This design was run with a modified .lib file in place of the original IHP SG13G2 PDK's. Gate delays, capacitances and power were changed (see the excerpt below), so these are not the results of the original IHP SG13G2. The PDK's .lef, .gds and wire RC files are unchanged.

## src/rtl/irq_pkg.sv

```systemverilog
// irq_pkg: shared state encoding and register map for the interrupt controller.
package irq_pkg;
    typedef enum logic {IDLE, SERVICE} state_t;
    localparam logic [31:0] IMASK_OFS   = 32'd0;
    localparam logic [31:0] IPEND_OFS   = 32'd4;
    localparam logic [31:0] ICAUSE_OFS  = 32'd8;
    localparam int          CAUSE_VALID = 31;
endpackage

```

## src/rtl/irq_prio_enc.sv

```systemverilog
// irq_prio_enc: lowest-index-wins priority encoder with an any-request flag.
module irq_prio_enc #(
    parameter int N = 4
) (
    input  logic [N-1:0] req,
    output logic [2:0]   idx,
    output logic         any
);
    always_comb begin
        idx = '0;
        for (int i = N - 1; i >= 0; i--)
            if (req[i]) idx = 3'(i);
    end
    assign any = |req;
endmodule

```

## src/rtl/irq_ctrl.sv

```systemverilog
// irq_ctrl: edge-latched, masked, prioritised interrupt controller with a
// memory-mapped IMASK/IPEND/ICAUSE register block and an in-service tracker.
module irq_ctrl
    import irq_pkg::*;
#(
    parameter int          N_SRC     = 4,
    parameter logic [31:0] BASE_ADDR = 32'h4000_0030
) (
    input  logic             clk,
    input  logic             reset,
    input  logic [N_SRC-1:0] irq_src,
    input  logic             kernel_mode,
    input  logic             exception,
    output logic             Interrupt,
    input  logic [31:0]      addr,
    input  logic [31:0]      wdata,
    input  logic             wr,
    output logic [31:0]      rdata
);
    state_t           state;
    logic [N_SRC-1:0] irq_q, mask, pend, rise, take_oh, clr;
    logic [2:0]       winner, cause_idx;
    logic             any, take, kmode_q, cause_valid;
    logic             hit_mask, hit_pend, hit_cause;
    logic             unused;

    irq_prio_enc #(.N(N_SRC)) u_enc (
        .req(pend & mask),
        .idx(winner),
        .any(any)
    );

    assign hit_mask  = addr == BASE_ADDR + IMASK_OFS;
    assign hit_pend  = addr == BASE_ADDR + IPEND_OFS;
    assign hit_cause = addr == BASE_ADDR + ICAUSE_OFS;
    assign unused    = ^wdata[31:N_SRC];

    assign rise      = irq_src & ~irq_q;
    assign Interrupt = (state == IDLE) && !kernel_mode && any;
    assign take      = Interrupt && !exception;
    assign take_oh   = take ? (N_SRC'(1) << winner) : '0;
    assign clr       = (wr && hit_pend) ? wdata[N_SRC-1:0] : '0;

    // New edges are OR-ed in last so they beat both W1C and the take clear.
    always_ff @(posedge clk) begin
        if (reset) begin
            state       <= IDLE;
            irq_q       <= '1;
            kmode_q     <= 1'b1;
            mask        <= '0;
            pend        <= '0;
            cause_valid <= 1'b0;
            cause_idx   <= '0;
        end else begin
            irq_q   <= irq_src;
            kmode_q <= kernel_mode;
            pend    <= (pend & ~clr & ~take_oh) | rise;
            if (wr && hit_mask) mask <= wdata[N_SRC-1:0];
            if (take) begin
                state       <= SERVICE;
                cause_valid <= 1'b1;
                cause_idx   <= winner;
            end else if (state == SERVICE && kmode_q && !kernel_mode) begin
                state <= IDLE;
            end
        end
    end

    always_comb
        rdata = hit_mask  ? 32'(mask) :
                hit_pend  ? 32'(pend) :
                hit_cause ? (32'(cause_valid) << CAUSE_VALID) | 32'(cause_idx) : 32'd0;
endmodule

```

## config.mk

```make
export PLATFORM = ihp-sg13g2
export DESIGN_NAME = irq_ctrl
export DESIGN_NICKNAME = d
export VERILOG_FILES = /design/src/rtl/irq_pkg.sv /design/src/rtl/irq_prio_enc.sv /design/src/rtl/irq_ctrl.sv
export SDC_FILE = /design/constraint.sdc
export NUM_CORES = 1
export LEC_CHECK = 0
export ABC_AREA = 0
export BUFFER_PORTS_ARGS = -buffer_cell sg13g2_buf_2
export CAP_MARGIN = 20
export CORE_MARGIN = 20
export CORE_UTILIZATION = 41
export DETAILED_ROUTE_END_ITERATION = 10
export GPL_TIMING_DRIVEN = 0
export HOLD_SLACK_MARGIN = 0.1
export LIB_FILES = /design/modified/sg13g2_stdcell_typ_1p20V_25C.lib
export PLACE_DENSITY = 0.9
export SLEW_MARGIN = 20
export SYNTH_ARGS = -nofsm -noshare
export SYNTH_HDL_FRONTEND = slang
export SYNTH_SLANG_ARGS = --single-unit
```

## constraint.sdc

```tcl
create_clock -name clk -period 0.87 [get_ports clk]
set_input_delay 0.0435 -clock clk [delete_from_list [all_inputs] [get_ports clk]]
set_output_delay 0.0435 -clock clk [all_outputs]
set_load 0.1 [all_outputs]
```

## ihp-sg13g2_excerpts/config.mk

```make
# Some lines of ihp-sg13g2/config.mk
# The design's config.mk overrides what is set with ?=.
export DONT_USE_CELLS += \
sg13g2_lgcp_1 \
sg13g2_sighold \
sg13g2_slgcp_1 \
sg13g2_dfrbp_2
export MIN_ROUTING_LAYER    ?= Metal2
export MAX_ROUTING_LAYER    ?= Metal5
```

## ihp-sg13g2_excerpts/tech.lef

```lef
# Some lines of ihp-sg13g2/lef/sg13g2_tech.lef
LAYER Metal2
  TYPE ROUTING ;
  DIRECTION VERTICAL ;
  PITCH 0.48 ;
  WIDTH 0.20 ;
END Metal2
LAYER Metal3
  TYPE ROUTING ;
  DIRECTION HORIZONTAL ;
  PITCH 0.42 ;
  WIDTH 0.20 ;
END Metal3
LAYER Metal4
  TYPE ROUTING ;
  DIRECTION VERTICAL ;
  PITCH 0.48 ;
  WIDTH 0.20 ;
END Metal4
LAYER Metal5
  TYPE ROUTING ;
  DIRECTION HORIZONTAL ;
  PITCH 0.42 ;
  WIDTH 0.20 ;
END Metal5
# Some lines of ihp-sg13g2/lef/sg13g2_stdcell.lef
SITE CoreSite
  CLASS CORE ;
  SIZE 0.48 BY 3.78 ;
END CoreSite
```

## ihp-sg13g2_excerpts/setRC.tcl

```tcl
# Some lines of ihp-sg13g2/setRC.tcl
# kohm/um and pF/um, for estimates until the routed wires are extracted.
set_layer_rc -layer Metal2 -resistance 2.53519E-03 -capacitance 1.69121E-04
set_layer_rc -layer Metal3 -resistance 1.54329E-03 -capacitance 1.82832E-04
set_layer_rc -layer Metal4 -resistance 6.31424E-04 -capacitance 1.66454E-04
set_layer_rc -layer Metal5 -resistance 6.84051E-04 -capacitance 8.57431E-05
set_wire_rc -signal -resistance 2.07259E-03 -capacitance 1.73072E-04
set_wire_rc -clock -resistance 2.48603E-03 -capacitance 1.44812E-04
```

## ihp-sg13g2_excerpts/modified/cells.lib

```liberty
/* Modified .lib (not the original IHP SG13G2 values) */
/* Excerpt of the modified library that the flow read. It holds, for a selection of cell families,
   the type with the most instances after synthesis (run 1). It also covers part of the worst setup
   path after layout (run 1). Some of that path's arcs have their delay table, with only the index
   points near the path's slews and loads. Further tables are examples, with their first few index
   points only. Other cells, attributes and tables are omitted. */
/* /design/modified/sg13g2_stdcell_typ_1p20V_25C.lib (modified) */
library (sg13g2_stdcell_typ_1p20V_25C) {
  delay_model : table_lookup;
  capacitive_load_unit (1,pf);
  leakage_power_unit : "1pW";
  time_unit : "1ns";
  voltage_unit : "1V";
  nom_voltage : 1.2;
  power_lut_template (POWER_7x7ds1) {
    variable_1 : input_transition_time;
    variable_2 : total_output_net_capacitance;
  }
  lu_table_template (TIMING_DELAY_7x7ds1) {
    variable_1 : input_net_transition;
    variable_2 : total_output_net_capacitance;
  }
  power_lut_template (passive_POWER_7x1ds1) {
    variable_1 : input_transition_time;
  }
  cell (sg13g2_a22oi_1) {
    area : 10.8486;
    cell_leakage_power : 172.193;
    pin (Y) {
      direction : "output";
      function : "!((A1*A2)+(B1*B2))";
      timing () {
        related_pin : "A1";
        timing_sense : negative_unate;
        timing_type : combinational;
        cell_rise (TIMING_DELAY_7x7ds1) {
          index_1 ("0.0186, 0.0966, 0.174");
          index_2 ("0.001, 0.0234, 0.039");
          values ( \
            "0.0492085, 0.16885, 0.250924", \
            "0.0746455, 0.199159, 0.281572", \
            "0.089772, 0.224387, 0.307537" \
          );
        }
      }
    }
    pin (A1) {
      direction : "input";
      capacitance : 0.0030105;
    }
    pin (A2) {
      direction : "input";
      capacitance : 0.00300282;
    }
    pin (B1) {
      direction : "input";
      capacitance : 0.00294673;
    }
    pin (B2) {
      direction : "input";
      capacitance : 0.00292493;
    }
  }
  cell (sg13g2_and2_1) {
    area : 9.072;
    cell_leakage_power : 282.101;
    pin (X) {
      direction : "output";
      function : "(A*B)";
    }
    pin (A) {
      direction : "input";
      capacitance : 0.00256799;
    }
    pin (B) {
      direction : "input";
      capacitance : 0.00256148;
    }
  }
  cell (sg13g2_and4_1) {
    area : 14.5152;
    pin (X) {
      direction : "output";
      function : "(A*B*C*D)";
      timing () {
        related_pin : "D";
        timing_sense : positive_unate;
        timing_type : combinational;
        cell_rise (TIMING_DELAY_7x7ds1) {
          index_1 ("0.0966, 0.174");
          index_2 ("0.001, 0.0234, 0.039");
          values ( \
            "0.1408, 0.210712, 0.248848", \
            "0.158043, 0.228834, 0.266961" \
          );
        }
      }
    }
    pin (A) {
      direction : "input";
      capacitance : 0.00239347;
    }
    pin (B) {
      direction : "input";
      capacitance : 0.00252075;
    }
    pin (C) {
      direction : "input";
      capacitance : 0.0025161;
    }
    pin (D) {
      direction : "input";
      capacitance : 0.00252414;
    }
  }
  cell (sg13g2_buf_1) {
    area : 7.2576;
    cell_leakage_power : 154.444;
    pin (X) {
      direction : "output";
      function : "A";
      internal_power () {
        related_pin : "A";
        rise_power (POWER_7x7ds1) {
          index_1 ("0.0186, 0.0966");
          index_2 ("0.001, 0.0234, 0.039");
          values ( \
            "0.00691445, 0.00741055, 0.00739781", \
            "0.00658609, 0.00699272, 0.00708565" \
          );
        }
      }
    }
    pin (A) {
      direction : "input";
      capacitance : 0.00210495;
    }
  }
  cell (sg13g2_buf_2) {
    area : 9.072;
    pin (X) {
      direction : "output";
      function : "A";
      timing () {
        related_pin : "A";
        timing_sense : positive_unate;
        timing_type : combinational;
        cell_rise (TIMING_DELAY_7x7ds1) {
          index_1 ("0.0186, 0.0966");
          index_2 ("0.078, 0.1296");
          values ( \
            "0.100281, 0.142732", \
            "0.12298, 0.165401" \
          );
        }
        cell_fall (TIMING_DELAY_7x7ds1) {
          index_1 ("0.0186, 0.0966, 0.174");
          index_2 ("0.001, 0.0468");
          values ( \
            "0.0360181, 0.0723151", \
            "0.0574239, 0.0944879", \
            "0.0714974, 0.109685" \
          );
        }
      }
    }
    pin (A) {
      direction : "input";
      capacitance : 0.00243591;
    }
  }
  cell (sg13g2_dfrbpq_1) {
    area : 48.9888;
    cell_leakage_power : 770.879;
    pin (Q) {
      direction : "output";
      function : "IQ";
      timing () {
        related_pin : "CLK";
        timing_sense : non_unate;
        timing_type : rising_edge;
        cell_rise (TIMING_DELAY_7x7ds1) {
          index_1 ("0.0186, 0.0966");
          index_2 ("0.001, 0.0234, 0.039");
          values ( \
            "0.090661, 0.128502, 0.153626", \
            "0.112452, 0.150627, 0.175818" \
          );
        }
      }
    }
    pin (CLK) {
      direction : "input";
      capacitance : 0.00276968;
      internal_power () {
        rise_power (passive_POWER_7x1ds1) {
          index_1 ("0.0186, 0.0966");
          values ( \
            "0.0184482, 0.017803" \
          );
        }
      }
    }
    pin (D) {
      direction : "input";
      capacitance : 0.00141962;
    }
    pin (RESET_B) {
      direction : "input";
      capacitance : 0.00508666;
    }
    ff (IQ,IQN) {
      clear : "RESET_B'";
      clocked_on : "CLK";
      next_state : "D";
    }
  }
  cell (sg13g2_inv_1) {
    area : 5.4432;
    cell_leakage_power : 100.175;
    pin (Y) {
      direction : "output";
      function : "!(A)";
      timing () {
        related_pin : "A";
        timing_sense : negative_unate;
        timing_type : combinational;
        cell_rise (TIMING_DELAY_7x7ds1) {
          index_1 ("0.0186, 0.0966");
          index_2 ("0.001, 0.0234");
          values ( \
            "0.0166574, 0.0687665", \
            "0.0322651, 0.103177" \
          );
        }
      }
    }
    pin (A) {
      direction : "input";
      capacitance : 0.00226529;
    }
  }
  cell (sg13g2_mux2_1) {
    area : 18.144;
    cell_leakage_power : 431.093;
    pin (X) {
      direction : "output";
      function : "(!S*A0)+(S*A1)";
      timing () {
        related_pin : "A0";
        timing_sense : positive_unate;
        timing_type : combinational;
        cell_rise (TIMING_DELAY_7x7ds1) {
          index_1 ("0.0186, 0.0966, 0.174");
          index_2 ("0.001, 0.0234, 0.039");
          values ( \
            "0.0699862, 0.132546, 0.171869", \
            "0.101446, 0.1643, 0.203709", \
            "0.122854, 0.1865, 0.226035" \
          );
        }
      }
      internal_power () {
        related_pin : "S";
        rise_power (POWER_7x7ds1) {
          index_1 ("0.0186, 0.0966, 0.174");
          index_2 ("0.001, 0.0234, 0.039");
          values ( \
            "0.0154305, 0.0160775, 0.0161243", \
            "0.0152752, 0.0158894, 0.0159887", \
            "0.0152222, 0.015716, 0.0158208" \
          );
        }
      }
    }
    pin (A0) {
      direction : "input";
      capacitance : 0.00214102;
    }
    pin (A1) {
      direction : "input";
      capacitance : 0.00222115;
    }
    pin (S) {
      direction : "input";
      capacitance : 0.00388874;
    }
  }
  cell (sg13g2_nand3_1) {
    area : 9.072;
    cell_leakage_power : 99.3907;
    pin (Y) {
      direction : "output";
      function : "!(A*B*C)";
    }
    pin (A) {
      direction : "input";
      capacitance : 0.00262059;
    }
    pin (B) {
      direction : "input";
      capacitance : 0.00273864;
    }
    pin (C) {
      direction : "input";
      capacitance : 0.00271104;
    }
  }
  cell (sg13g2_nand4_1) {
    area : 10.8864;
    pin (Y) {
      direction : "output";
      function : "!(A*B*C*D)";
      timing () {
        related_pin : "A";
        timing_sense : negative_unate;
        timing_type : combinational;
        cell_fall (TIMING_DELAY_7x7ds1) {
          index_1 ("0.0186, 0.0966");
          index_2 ("0.001, 0.0234, 0.039");
          values ( \
            "0.0291425, 0.120467, 0.182945", \
            "0.0424747, 0.137446, 0.200157" \
          );
        }
      }
    }
    pin (A) {
      direction : "input";
      capacitance : 0.00261264;
    }
    pin (B) {
      direction : "input";
      capacitance : 0.00273941;
    }
    pin (C) {
      direction : "input";
      capacitance : 0.00275645;
    }
    pin (D) {
      direction : "input";
      capacitance : 0.0027294;
    }
  }
  cell (sg13g2_nor2b_1) {
    area : 9.072;
    cell_leakage_power : 291.778;
    pin (Y) {
      direction : "output";
      function : "!(A+!B_N)";
    }
    pin (A) {
      direction : "input";
      capacitance : 0.00233878;
    }
    pin (B_N) {
      direction : "input";
      capacitance : 0.00181274;
    }
  }
  cell (sg13g2_nor3_2) {
    area : 16.3296;
    pin (Y) {
      direction : "output";
      function : "!(A+B+C)";
      timing () {
        related_pin : "A";
        timing_sense : negative_unate;
        timing_type : combinational;
        cell_rise (TIMING_DELAY_7x7ds1) {
          index_1 ("0.174, 0.3294");
          index_2 ("0.001, 0.0468");
          values ( \
            "0.0845267, 0.249178", \
            "0.0989704, 0.279358" \
          );
        }
      }
    }
    pin (A) {
      direction : "input";
      capacitance : 0.00460775;
    }
    pin (B) {
      direction : "input";
      capacitance : 0.00460144;
    }
    pin (C) {
      direction : "input";
      capacitance : 0.00445748;
    }
  }
  cell (sg13g2_nor4_2) {
    area : 21.7728;
    pin (Y) {
      direction : "output";
      function : "!(A+B+C+D)";
      timing () {
        related_pin : "A";
        timing_sense : negative_unate;
        timing_type : combinational;
        cell_rise (TIMING_DELAY_7x7ds1) {
          index_1 ("0.0186, 0.0966");
          index_2 ("0.001, 0.0468, 0.078");
          values ( \
            "0.0856271, 0.297308, 0.43928", \
            "0.105228, 0.317332, 0.459815" \
          );
        }
      }
    }
    pin (A) {
      direction : "input";
      capacitance : 0.0046071;
    }
    pin (B) {
      direction : "input";
      capacitance : 0.00457373;
    }
    pin (C) {
      direction : "input";
      capacitance : 0.00453765;
    }
    pin (D) {
      direction : "input";
      capacitance : 0.00442718;
    }
  }
  cell (sg13g2_o21ai_1) {
    area : 9.072;
    cell_leakage_power : 267.21;
    pin (Y) {
      direction : "output";
      function : "!((A1+A2)*B1)";
      timing () {
        related_pin : "A1";
        timing_sense : negative_unate;
        timing_type : combinational;
        cell_rise (TIMING_DELAY_7x7ds1) {
          index_1 ("0.0186, 0.0966");
          index_2 ("0.001, 0.0234, 0.039");
          values ( \
            "0.0454522, 0.152066, 0.225069", \
            "0.0648368, 0.174102, 0.247297" \
          );
        }
      }
    }
    pin (A1) {
      direction : "input";
      capacitance : 0.00252866;
    }
    pin (A2) {
      direction : "input";
      capacitance : 0.00250545;
    }
    pin (B1) {
      direction : "input";
      capacitance : 0.00240722;
    }
  }
  cell (sg13g2_or2_1) {
    area : 9.072;
    cell_leakage_power : 149.363;
    pin (X) {
      direction : "output";
      function : "(A+B)";
      timing () {
        related_pin : "A";
        timing_sense : positive_unate;
        timing_type : combinational;
        cell_rise (TIMING_DELAY_7x7ds1) {
          index_1 ("0.0186, 0.0966, 0.174");
          index_2 ("0.001, 0.0234");
          values ( \
            "0.0450934, 0.0978728", \
            "0.0748243, 0.128022", \
            "0.0939976, 0.147891" \
          );
        }
      }
    }
    pin (A) {
      direction : "input";
      capacitance : 0.00180219;
    }
    pin (B) {
      direction : "input";
      capacitance : 0.0016769;
    }
  }
  cell (sg13g2_tiehi) {
    area : 7.2576;
    cell_leakage_power : 102.777;
    pin (L_HI) {
      direction : "output";
      function : "1";
    }
  }
}
```

(results with the modified .lib)
Cells and area after synthesis (run 1), for the excerpt's cell types
- instances and area (cell type ; count ; area of all instances (µm²)):
    buf_1 ; 28 ; 203.2
    dfrbpq_1 ; 17 ; 832.8
    nor2b_1 ; 12 ; 108.9
    nand3_1 ; 10 ; 90.7
    mux2_1 ; 8 ; 145.2
    inv_1 ; 8 ; 43.5
    o21ai_1 ; 6 ; 54.4
    or2_1 ; 6 ; 54.4
    nor4_2 ; 5 ; 108.9
    a22oi_1 ; 5 ; 54.2
    nand4_1 ; 4 ; 43.5
    and2_1 ; 4 ; 36.3
    and4_1 ; 1 ; 14.5
    tiehi ; 1 ; 7.3
    other types (9) ; 29 ; 288.5
    all cells ; 144 ; 2086.4

Worst setup path after layout (run 1), arc by arc
With extracted wires. A load is pins plus wire; the timer also models wire resistance, so a delay can differ from the table's value at that load.
- path kind: input to output
- input arrival: 0.0435 ns
- arc by arc (cell type ; timing arc ; edge in and out ; input wire delay (ns) ; input transition (ns) ; fanout ; load capacitance (pF) ; arc delay (ns) ; arrival at the output (ns)):
    buf_2 ; A to X ; fall to fall ; 0.0001 ; 0.0002 ; 1 ; 0.0061 ; 0.0350 ; 0.0785
    nor4_2 ; A to Y ; fall to rise ; 0.0000 ; 0.0130 ; 1 ; 0.0055 ; 0.1051 ; 0.1837
    nand4_1 ; A to Y ; rise to fall ; 0.0000 ; 0.0822 ; 7 ; 0.0302 ; 0.1612 ; 0.3450
    nor3_2 ; A to Y ; fall to rise ; 0.0006 ; 0.1789 ; 3 ; 0.0136 ; 0.1305 ; 0.4761
    and4_1 ; D to X ; rise to rise ; 0.0002 ; 0.1003 ; 1 ; 0.0040 ; 0.1511 ; 0.6274
    buf_2 ; A to X ; rise to rise ; 0.0000 ; 0.0356 ; 1 ; 0.1023 ; 0.1242 ; 0.7516
- data arrival time: 0.7532 ns
- data required time: 0.8265 ns
- path slack: 0.0733 ns

(results with the modified .lib)
==> results of run 1 <==
routing by layer:
metal	GRT usage (%)	up-vias
Metal1	-	672
Metal2	17.89	456
Metal3	7.944	18
Metal4	0	0
Metal5	0	-
registers in the layout, summed over array words and instances, names as in the netlist:
signal,cells
irq_q,4
mask,4
pend,4
cause_idx,2
cause_valid,1
kmode_q,1
state,1
logic make-up after synthesis:
| kind of cell | after synthesis | share of synthesized area (%) |
|---|---|---|
| AO/OA/AOI/OAI | 17 | 7.992 |
| buffers and inverters | 36 | 11.83 |
| flip-flops | 17 | 39.92 |
| multiplexers | 8 | 6.957 |
| other | 2 | 0.6957 |
| AND/OR/NAND/NOR | 64 | 32.61 |
metrics by stage:
step | hold slack (ns) | utilization, %
4_1_cts | 0.1043 | 64.08
3_5_place_dp | 0.1419 | 59.16
5_1_grt | 0.1142 | 64.68
2_1_floorplan | 0.09910 | -
6_report | 0.1030 | 64.68
3_3_place_gp | 0.1397 | 58.86
final cells by class:
cell class	count	share of cell area [%]
flip-flops and latches	17	26.64
inverters	8	1.393
repair buffers	62	19.85
plain buffers	28	6.500
tie cells	44	10.21
multi-input cells	89	32.21
clock buffers	8	3.192
critical path, cell delays in order:
cell	delay (ns)
buf_2	0.03
nor4_2	0.11
nand4_1	0.16
nor3_2	0.13
and4_1	0.15
buf_2	0.12
how the worst min path moves through the flow:
| stage | startpoint | to | slack, ns |
|---|---|---|---|
| floorplan | irq_src[0] | pend[0] | 0.1 |
| global placement | irq_src[2] | pend[2] | 0.14 |
| detailed placement | irq_src[2] | pend[2] | 0.14 |
| CTS | wdata[0] | pend[0] | 0.10 |
| global route | wdata[1] | pend[1] | 0.11 |
| finish | wdata[0] | pend[0] | 0.10 |
placed cells by master, fill, tap and decap left out, drive strengths merged:
master	instances
buf	90
or3	2
a22oi	5
and2	4
dlygate4sd3	8
nand3	10
dfrbpq	17
tiehi	17
o21ai	6
nand2	3
nor4	11
nor3	2
and4	1
nor2	4
tielo	27
mux2	8
nand4	4
or2	6
nand3b	5
nor2b	12
a21oi	5
inv	8
a21o	1
what timing repair did:
action                                 CTS  global route
gates resized for setup                  1             1
pin swaps                                0             2
setup buffers                            0             2
hold buffers                             8             0
endpoints found under the hold margin   11             0
setup endpoints to repair                1             5
power by group:
part	internal [W]	total, W	switching, W
clock	0.000335	0.000521	0.000186
combinational	0.000155	0.000454	0.000299
sequential	0.00178	0.00179	0.00000769
total	0.00227	0.00277	0.000492
==> impl_metrics.csv, run 1 <==
group,metric,value,unit
outcome,status,"finished clean",
routing,avgRoutedWirePerCell,20.84,um
floorplanning,row_count,18,
critical_path,rrSetupSlack,0.17,ns
sta,tns,0,ns
synth,ys_seq_area_share,39.92,%
sta,min_period_over_period,91.57,%
cts,cts.sink_count,17,
floorplanning,start_util,43.17,%
final_layout,fill_cells,268,
run,cap_viol_max_count,0,
routing,drtPass1Iterations,4,
sta,slew_viol_final,0,
synth,synth_ff_type,"dfrbpq_1",
final_layout,regArea,832.8,sq um
sta,period_needed,0.7967,ns
sta,hold_viol_final,0,
critical_path,crit_path_start,"addr[20]",
synth,netlist_top_cells_count,"buf_1 (28), dfrbpq_1 (17), nor2b_1 (12), nand3_1 (10)",
routing,antenna_left,0,
critical_path,crit_path_end_kind,"output port",
routing,vias,1146,
placement,place_inst,238,
critical_path,critPathKind,"in2out",
cts,clock-root-buffer,"buf_4",
power_and_ir_drop,pwr_density_cell,884.5,nW/um^2
synth,synth.cell_area,2087,sq um
critical_path,cp.required,0.83,ns
global_routing,grt_max_degree,9,
floorplanning,die_width,111.3,um
routing,detail_route.vias_per_cell,4.477,
final_layout,drive_gt1_share,25.78,%
min_path,holdCritPathClass,"in2reg",
routing,metal2_length,3447,um
floorplanning,core_area,4834,sq um
synth,synth_top_cells_by_area,"dfrbpq_1 (40%), buf_1 (9.7%), mux2_1 (7.0%)",
cts,htreeDepth,2,
final_layout,insertedDiodeCount,0,
placement,dp_hpwl,4511,um
floorplanning,io_pins,106,
routing,wl,5336,um
global_routing,track_usage,6.116,%
synth,synth_top_area_share,39.92,%
min_path,whs_path_depth,4,
routing,dr.first_iter.drc_count,66,
global_routing,overflow,0,
synth,synth-seq-cells,17,
routing,wl_metal3,1823,um
cts,numCtsBuffers,5,
cts,clk_pin_slew_worst_paths,0.02,ns
critical_path,r2r-start,"mask[0]",
routing,metal4WireLength,65,um
floorplanning,nWellTaps,0,
global_routing,grt_pass1_wl,8056,um
critical_path,critical_path.endpoint,"rdata[31]",
critical_path,reg2reg_depth,5,
power_and_ir_drop,peakVddDrop,8047,uV
floorplanning,die_h,111.3,um
placement,portBuffers,50,
global_routing,grt_pass1_vias,1185,
routing,drcViolationCount,0,
routing,routed.top_layer,"Metal4",
global_routing,grt_antenna_before_repair,0,
placement,placed_cell_area,2859,sq um
critical_path,r2r_end,"pend[3]",
final_layout,area.growth.synth_to_final,49.83,%
floorplanning,dieArea,12400,sq um
synth,yosysTopAreaCell,"dfrbpq_1",
cts,cts_tree,"done",
critical_path,critical_path_arrival,0.75,ns
synth,netlist_instances,144,
cts,clk_latency,0.10,ns
power_and_ir_drop,total_power,0.002765,W
placement,gp_congestion,0.5640,
sta,rsz0062_at_grt,"yes",
sta,timing.fmax,1255,MHz
critical_path,setup.worst_path.start_class,"input pin",
sta,drv_fanout,0,
final_layout,multi_input_area,1007,sq um
final_layout,instances_no_fill,256,
critical_path,crit_fanout,7,
final_layout,final_area,3126,sq um
placement,post-place-ws,0.007383,ns
power_and_ir_drop,p_leak,204.4,nW
cts,clk_path_buf_depth,2,
sta,timing.slew.headroom,92.58,%
sta,fin_ws,0.07333,ns
sta,worst_pin_slew,0.1862,ns
sta,setup-violations-final,0,
sta,skew,0.003314,ns
final_layout,final_nets,328,
synth,yosysMostFrequentCell,"buf_1",
synth,ys_types,23,
synth,syn_area_per_cell,14.49,sq um
synth,yosysWarnings,1,
No activity file was read; power rests on OpenSTA's default activity.
==> run 2, diff against run 1 <==
Settings changed: CORE_UTILIZATION 41 to 44, PLACE_DENSITY 0.9 to 0.95.
Clock period 0.87 ns to 0.98 ns, I/O delays scaled along.
(results with the modified .lib)
==> impl_metrics.csv, run 2 (same netlist as run 1, synthesis figures left out) <==
group,metric,value,unit
outcome,status,"finished clean",
cts,cts_setup_buffers,0,
routing,drtPass1Iterations,4,
final_layout,final_common_cell,"buf_2",
sta,worst_pin_slew,0.2643,ns
sta,min_period_over_period,89.68,%
min_path,hold-path-endpoint,"pend[1]",
global_routing,overflow,0,
critical_path,reg2reg_depth,5,
routing,drcViolationCount,0,
sta,hold_viol_final,0,
floorplanning,dieArea,11850,sq um
critical_path,critPathKind,"in2reg",
floorplanning,nWellTaps,0,
critical_path,path_common_cell,"dlygate4sd3_1",
final_layout,drive_gt1_share,25.10,%
floorplanning,die_h,108.9,um
critical_path,critical_path_arrival,0.92,ns
final_layout,top_regs,"irq_q x4, mask x4, pend x4",
sta,timing.fmax,1138,MHz
floorplanning,io_pins,106,
min_path,min_from,"wdata[1]",
critical_path,critical-path-max-stage-delay,0.22,ns
critical_path,setup.worst_path.start_class,"input pin",
cts,cts.sink_count,17,
final_layout,mostFrequentLayoutCells,"buf_2 (58), buf_1 (30), tielo (27)",
sta,fin_ws,0.1012,ns
placement,portBuffers,50,
power_and_ir_drop,total_power,0.002350,W
floorplanning,row_count,17,
critical_path,r2r-start,"state",
power_and_ir_drop,p_leak,156.2,nW
placement,dp_hpwl,4711,um
critical_path,cp_slowest_cell,"nor3_1",
sta,rsz0062_at_grt,"no",
sta,tns,0,ns
final_layout,utilization,69.97,%
critical_path,crit_fanout,5,
cts,htreeDepth,2,
sta,drv_fanout,0,
routing,vias,1196,
cts,numCtsBuffers,5,
run,cap_viol_max_count,0,
sta,period_needed,0.8788,ns
placement,place_inst,238,
critical_path,crit_family,"buffers and inverters",
cts,clk_path_buf_depth,2,
global_routing,grt_antenna_before_repair,0,
routing,wl_metal3,1839,um
sta,skew,0.005762,ns
power_and_ir_drop,peakVddDrop,4975,uV
global_routing,grt_pass1_vias,1224,
final_layout,final_nets,327,
placement,gp_congestion,0.5523,
cts,clk_latency,0.11,ns
sta,timing.slew.headroom,89.46,%
global_routing,grt_max_degree,9,
critical_path,r2r_end,"pend[3]",
routing,metal2_length,3635,um
final_layout,instances_no_fill,255,
power_and_ir_drop,pwr_density_cell,761.3,nW/um^2
placement,post-place-ws,0.08810,ns
critical_path,cp_num_buf_inv,3,
routing,dr.first_iter.drc_count,97,
min_path,whs_path_depth,4,
floorplanning,start_util,47.31,%
global_routing,track_usage,6.680,%
cts,cts_tree,"done",
global_routing,grt_pass1_wl,8402,um
routing,wl,5605,um
cts,clock-root-buffer,"buf_2",
routing,metal4WireLength,130,um
final_layout,insertedDiodeCount,0,
final_layout,area.growth.synth_to_final,47.91,%
min_path,holdCritPathClass,"in2reg",
critical_path,cp.required,1.02,ns
floorplanning,core_area,4411,sq um
sta,setup-violations-final,0,
critical_path,crit_path_end_kind,"flop",
routing,antenna_left,0,
critical_path,cp_cell_sequence,"dlygate4sd3_1, buf_2, nor3_1, nand4_1, nand3_1, o21ai_1, dlygate4sd3_1",
floorplanning,die_width,108.9,um
routing,avgRoutedWirePerCell,21.98,um
cts,clk_pin_slew_worst_paths,0.04,ns
sta,slew_viol_final,0,
routing,detail_route.vias_per_cell,4.690,
critical_path,rrSetupSlack,0.20,ns
run 2: how the worst max path moves through the flow:
stage,start,end,slack [ns],depth (start not counted)
2_1_floorplan,addr[20],rdata[0],0.03,4
3_3_place_gp,addr[20],rdata[31],0.14,6
3_5_place_dp,addr[10],rdata[31],0.09,6
4_1_cts,addr[10],rdata[31],0.08,6
5_1_grt,addr[10],rdata[2],0.03,6
6_report,kernel_mode,pend[3],0.10,7
run 2: what timing repair did:
| action | 4_1_cts | 5_1_grt |
|---|---|---|
| hold buffers | 9 | 0 |
| hold endpoints to repair | 10 | 0 |
| resized for setup | 0 | 1 |
| endpoints found under the setup margin | 0 | 1 |
run 2: routing by layer:
| metal | up-vias | part of all wire [%] | GRT usage [%] |
|---|---|---|---|
| Metal4 | 0 | 2.3 | 0 |
| Metal3 | 28 | 33 | 8.094 |
| Metal1 | 669 | - | - |
| Metal5 | - | 0 | 0 |
| Metal2 | 499 | 65 | 20.27 |
run 2: worst min-delay path: stages:
cell     delay [ns]
buf_2          0.04
nand3_1        0.02
nor4_1         0.03
o21ai_1        0.05
run 2: cell type report:
| type | count | area, sq um |
|---|---|---|
| flip-flops and latches | 17 | 832.8 |
| clock buffers | 8 | 72.58 |
| repair buffers | 61 | 615.1 |
| fillers | 244 | 1325 |
| inverters | 8 | 43.55 |
| plain buffers | 28 | 203.2 |
| multi-input cells | 89 | 999.7 |
| tie cells | 44 | 319.3 |
run 2: power breakdown:
group,internal (W),total (W),switching (W)
logic,0.000140,0.000407,0.000267
registers,0.00158,0.00158,0.00000701
clock network,0.000194,0.000358,0.000164
total,0.00191,0.00235,0.000438
run 2: metrics by stage:
step	hold slack, ns	cell area [sq um]
floorplan	0.1046	2391
detailed placement	0.1465	2859
CTS	0.1070	3079
global placement	0.1449	2845
global route	0.1143	3086
finish	0.1101	3086
==> run 3, diff against run 2 <==
Settings changed: CORE_UTILIZATION 44 to 41, PLACE_DENSITY 0.95 to 0.9.
Clock period 0.98 ns to 0.9 ns, I/O delays scaled along.
(results with the modified .lib)
==> impl_metrics.csv, run 3 (same netlist as run 1, synthesis figures left out) <==
group,metric,value,unit
floorplanning,core_area,4834,sq um
sta,hold_viol_final,0,
critical_path,r2r_end,"pend[3]",
sta,fin_ws,0.06082,ns
routing,avgRoutedWirePerCell,20.88,um
placement,portBuffers,50,
sta,timing.slew.headroom,91.05,%
critical_path,rrSetupSlack,0.16,ns
sta,rsz0062_at_grt,"no",
final_layout,final_nets,326,
routing,metal4WireLength,83,um
critical_path,cp_cell_sequence,"dlygate4sd3_1, buf_2, nor3_1, nand4_1, nand3_1, o21ai_1, dlygate4sd3_1",
routing,drcViolationCount,0,
floorplanning,nWellTaps,0,
routing,metal2_length,3405,um
routing,antenna_left,0,
cts,cts_tree,"done",
power_and_ir_drop,p_leak,207.8,nW
final_layout,area.growth.synth_to_final,48.43,%
routing,drtPass1Iterations,4,
critical_path,reg2reg_depth,5,
cts,clock-root-buffer,"buf_4",
sta,setup-violations-final,0,
critical_path,critical-path-max-stage-delay,0.22,ns
min_path,whs_path_depth,4,
sta,timing.fmax,1192,MHz
final_layout,multi_input_area,999.7,sq um
cts,clk_latency,0.10,ns
placement,dp_hpwl,4511,um
cts,numCtsBuffers,5,
sta,period_needed,0.8392,ns
routing,dr.first_iter.drc_count,76,
floorplanning,io_pins,106,
final_layout,regArea,832.8,sq um
cts,htreeDepth,2,
sta,drv_fanout,0,
min_path,min_from,"wdata[0]",
sta,min_period_over_period,93.24,%
global_routing,grt_pass1_wl,8049,um
global_routing,grt_max_degree,9,
power_and_ir_drop,pwr_density_cell,862.6,nW/um^2
critical_path,r2r-start,"state",
min_path,hold-path-endpoint,"pend[0]",
cts,cts.sink_count,17,
final_layout,fill_cells,269,
outcome,status,"finished clean",
critical_path,cp_slowest_cell,"dlygate4sd3_1",
routing,detail_route.vias_per_cell,4.492,
critical_path,cp.required,0.94,ns
sta,worst_pin_slew,0.2245,ns
routing,vias,1141,
min_path,holdCritPathClass,"in2reg",
critical_path,setup.worst_path.start_class,"input pin",
routing,wl,5303,um
critical_path,critPathKind,"in2reg",
global_routing,grt_pass1_vias,1181,
final_layout,top_regs,"irq_q x4, mask x4, pend x4",
critical_path,path_common_cell,"dlygate4sd3_1",
sta,slew_viol_final,0,
cts,clk_pin_slew_worst_paths,0.02,ns
floorplanning,start_util,43.17,%
critical_path,crit_fanout,5,
floorplanning,row_count,18,
sta,skew,0.003141,ns
global_routing,grt_antenna_before_repair,0,
global_routing,track_usage,6.116,%
floorplanning,dieArea,12400,sq um
critical_path,cp_num_buf_inv,3,
critical_path,crit_path_end_kind,"flop",
placement,gp_congestion,0.5640,
placement,post-place-ws,0.03438,ns
run,cap_viol_max_count,0,
power_and_ir_drop,peakVddDrop,6186,uV
critical_path,critical_path_arrival,0.88,ns
power_and_ir_drop,total_power,0.002672,W
routing,wl_metal3,1814,um
floorplanning,die_h,111.3,um
cts,clk_path_buf_depth,2,
final_layout,final_common_cell,"buf_2",
global_routing,overflow,0,
final_layout,drive_gt1_share,25.20,%
final_layout,insertedDiodeCount,0,
critical_path,crit_family,"buffers and inverters",
floorplanning,die_width,111.3,um
final_layout,mostFrequentLayoutCells,"buf_2 (53), buf_1 (30), tielo (27)",
[run 3: cell types whose count changed in the layout (fill, tap and decap cells not counted)]
cell	before	now
buf_4	0	5
dlygate4sd3_1	9	8
buf_2	58	53
[run 3: how the worst max path moves through the flow]
stage	start	endpoint	slack [ns]	cells past startpoint
floorplan	addr[20]	rdata[0]	-0.05	4
global placement	addr[10]	rdata[31]	0.06	6
detailed placement	addr[20]	rdata[31]	0.03	6
CTS	addr[20]	rdata[31]	0.02	6
global route	kernel_mode	pend[3]	0.002	7
finish	kernel_mode	pend[3]	0.06	7
[run 3: worst register-to-register path: stages, from the launching register on]
cell,delay [ns]
dfrbpq_1,0.11
nor3_1,0.20
nand4_1,0.08
nand3_1,0.03
o21ai_1,0.04
dlygate4sd3_1,0.22
[run 3: power by group]
group / total [W] / internal (W) / switching, W
Sequential: 0.00173 / 0.00172 / 0.00000732
Clock: 0.000503 / 0.000324 / 0.000179
Combinational: 0.000438 / 0.000149 / 0.000289
[run 3: per-stage QoR]
stage          area, sq um  hold slack, ns  setup TNS, ns  instances  util [%]
5_1_grt               3097          0.1157              0        254     64.08
3_3_place_gp          2845          0.1412              0        236     58.86
3_5_place_dp          2859          0.1434              0        238     59.16
2_1_floorplan         2391          0.1006       -0.09003        186         -
6_report              3097          0.1047              0        254     64.08
4_1_cts               3090          0.1058              0        254     63.93
[run 3: timing repair]
action	4_1_cts	5_1_grt
setup buffers	0	0
resized for setup	0	1
hold buffers	8	0
setup endpoints to repair	0	3
endpoints found under the hold margin	11	0
[run 3: per-layer routing]
metal	vias to the layer above	track usage [%]	share of wire (%)
Metal5	-	0	0
Metal4	0	0	1.6
Metal3	22	7.944	34
Metal2	451	17.89	64
Metal1	668	-	-
[run 3: final cells by class]
| type | instances | area share, % |
|---|---|---|
| inverter | 8 | 1.406 |
| tie | 44 | 10.31 |
| multi-input combinational | 89 | 32.28 |
| clock buffer | 8 | 3.222 |
| timing repair buffer | 60 | 19.33 |
| sequential | 17 | 26.89 |
| buffer | 28 | 6.561 |
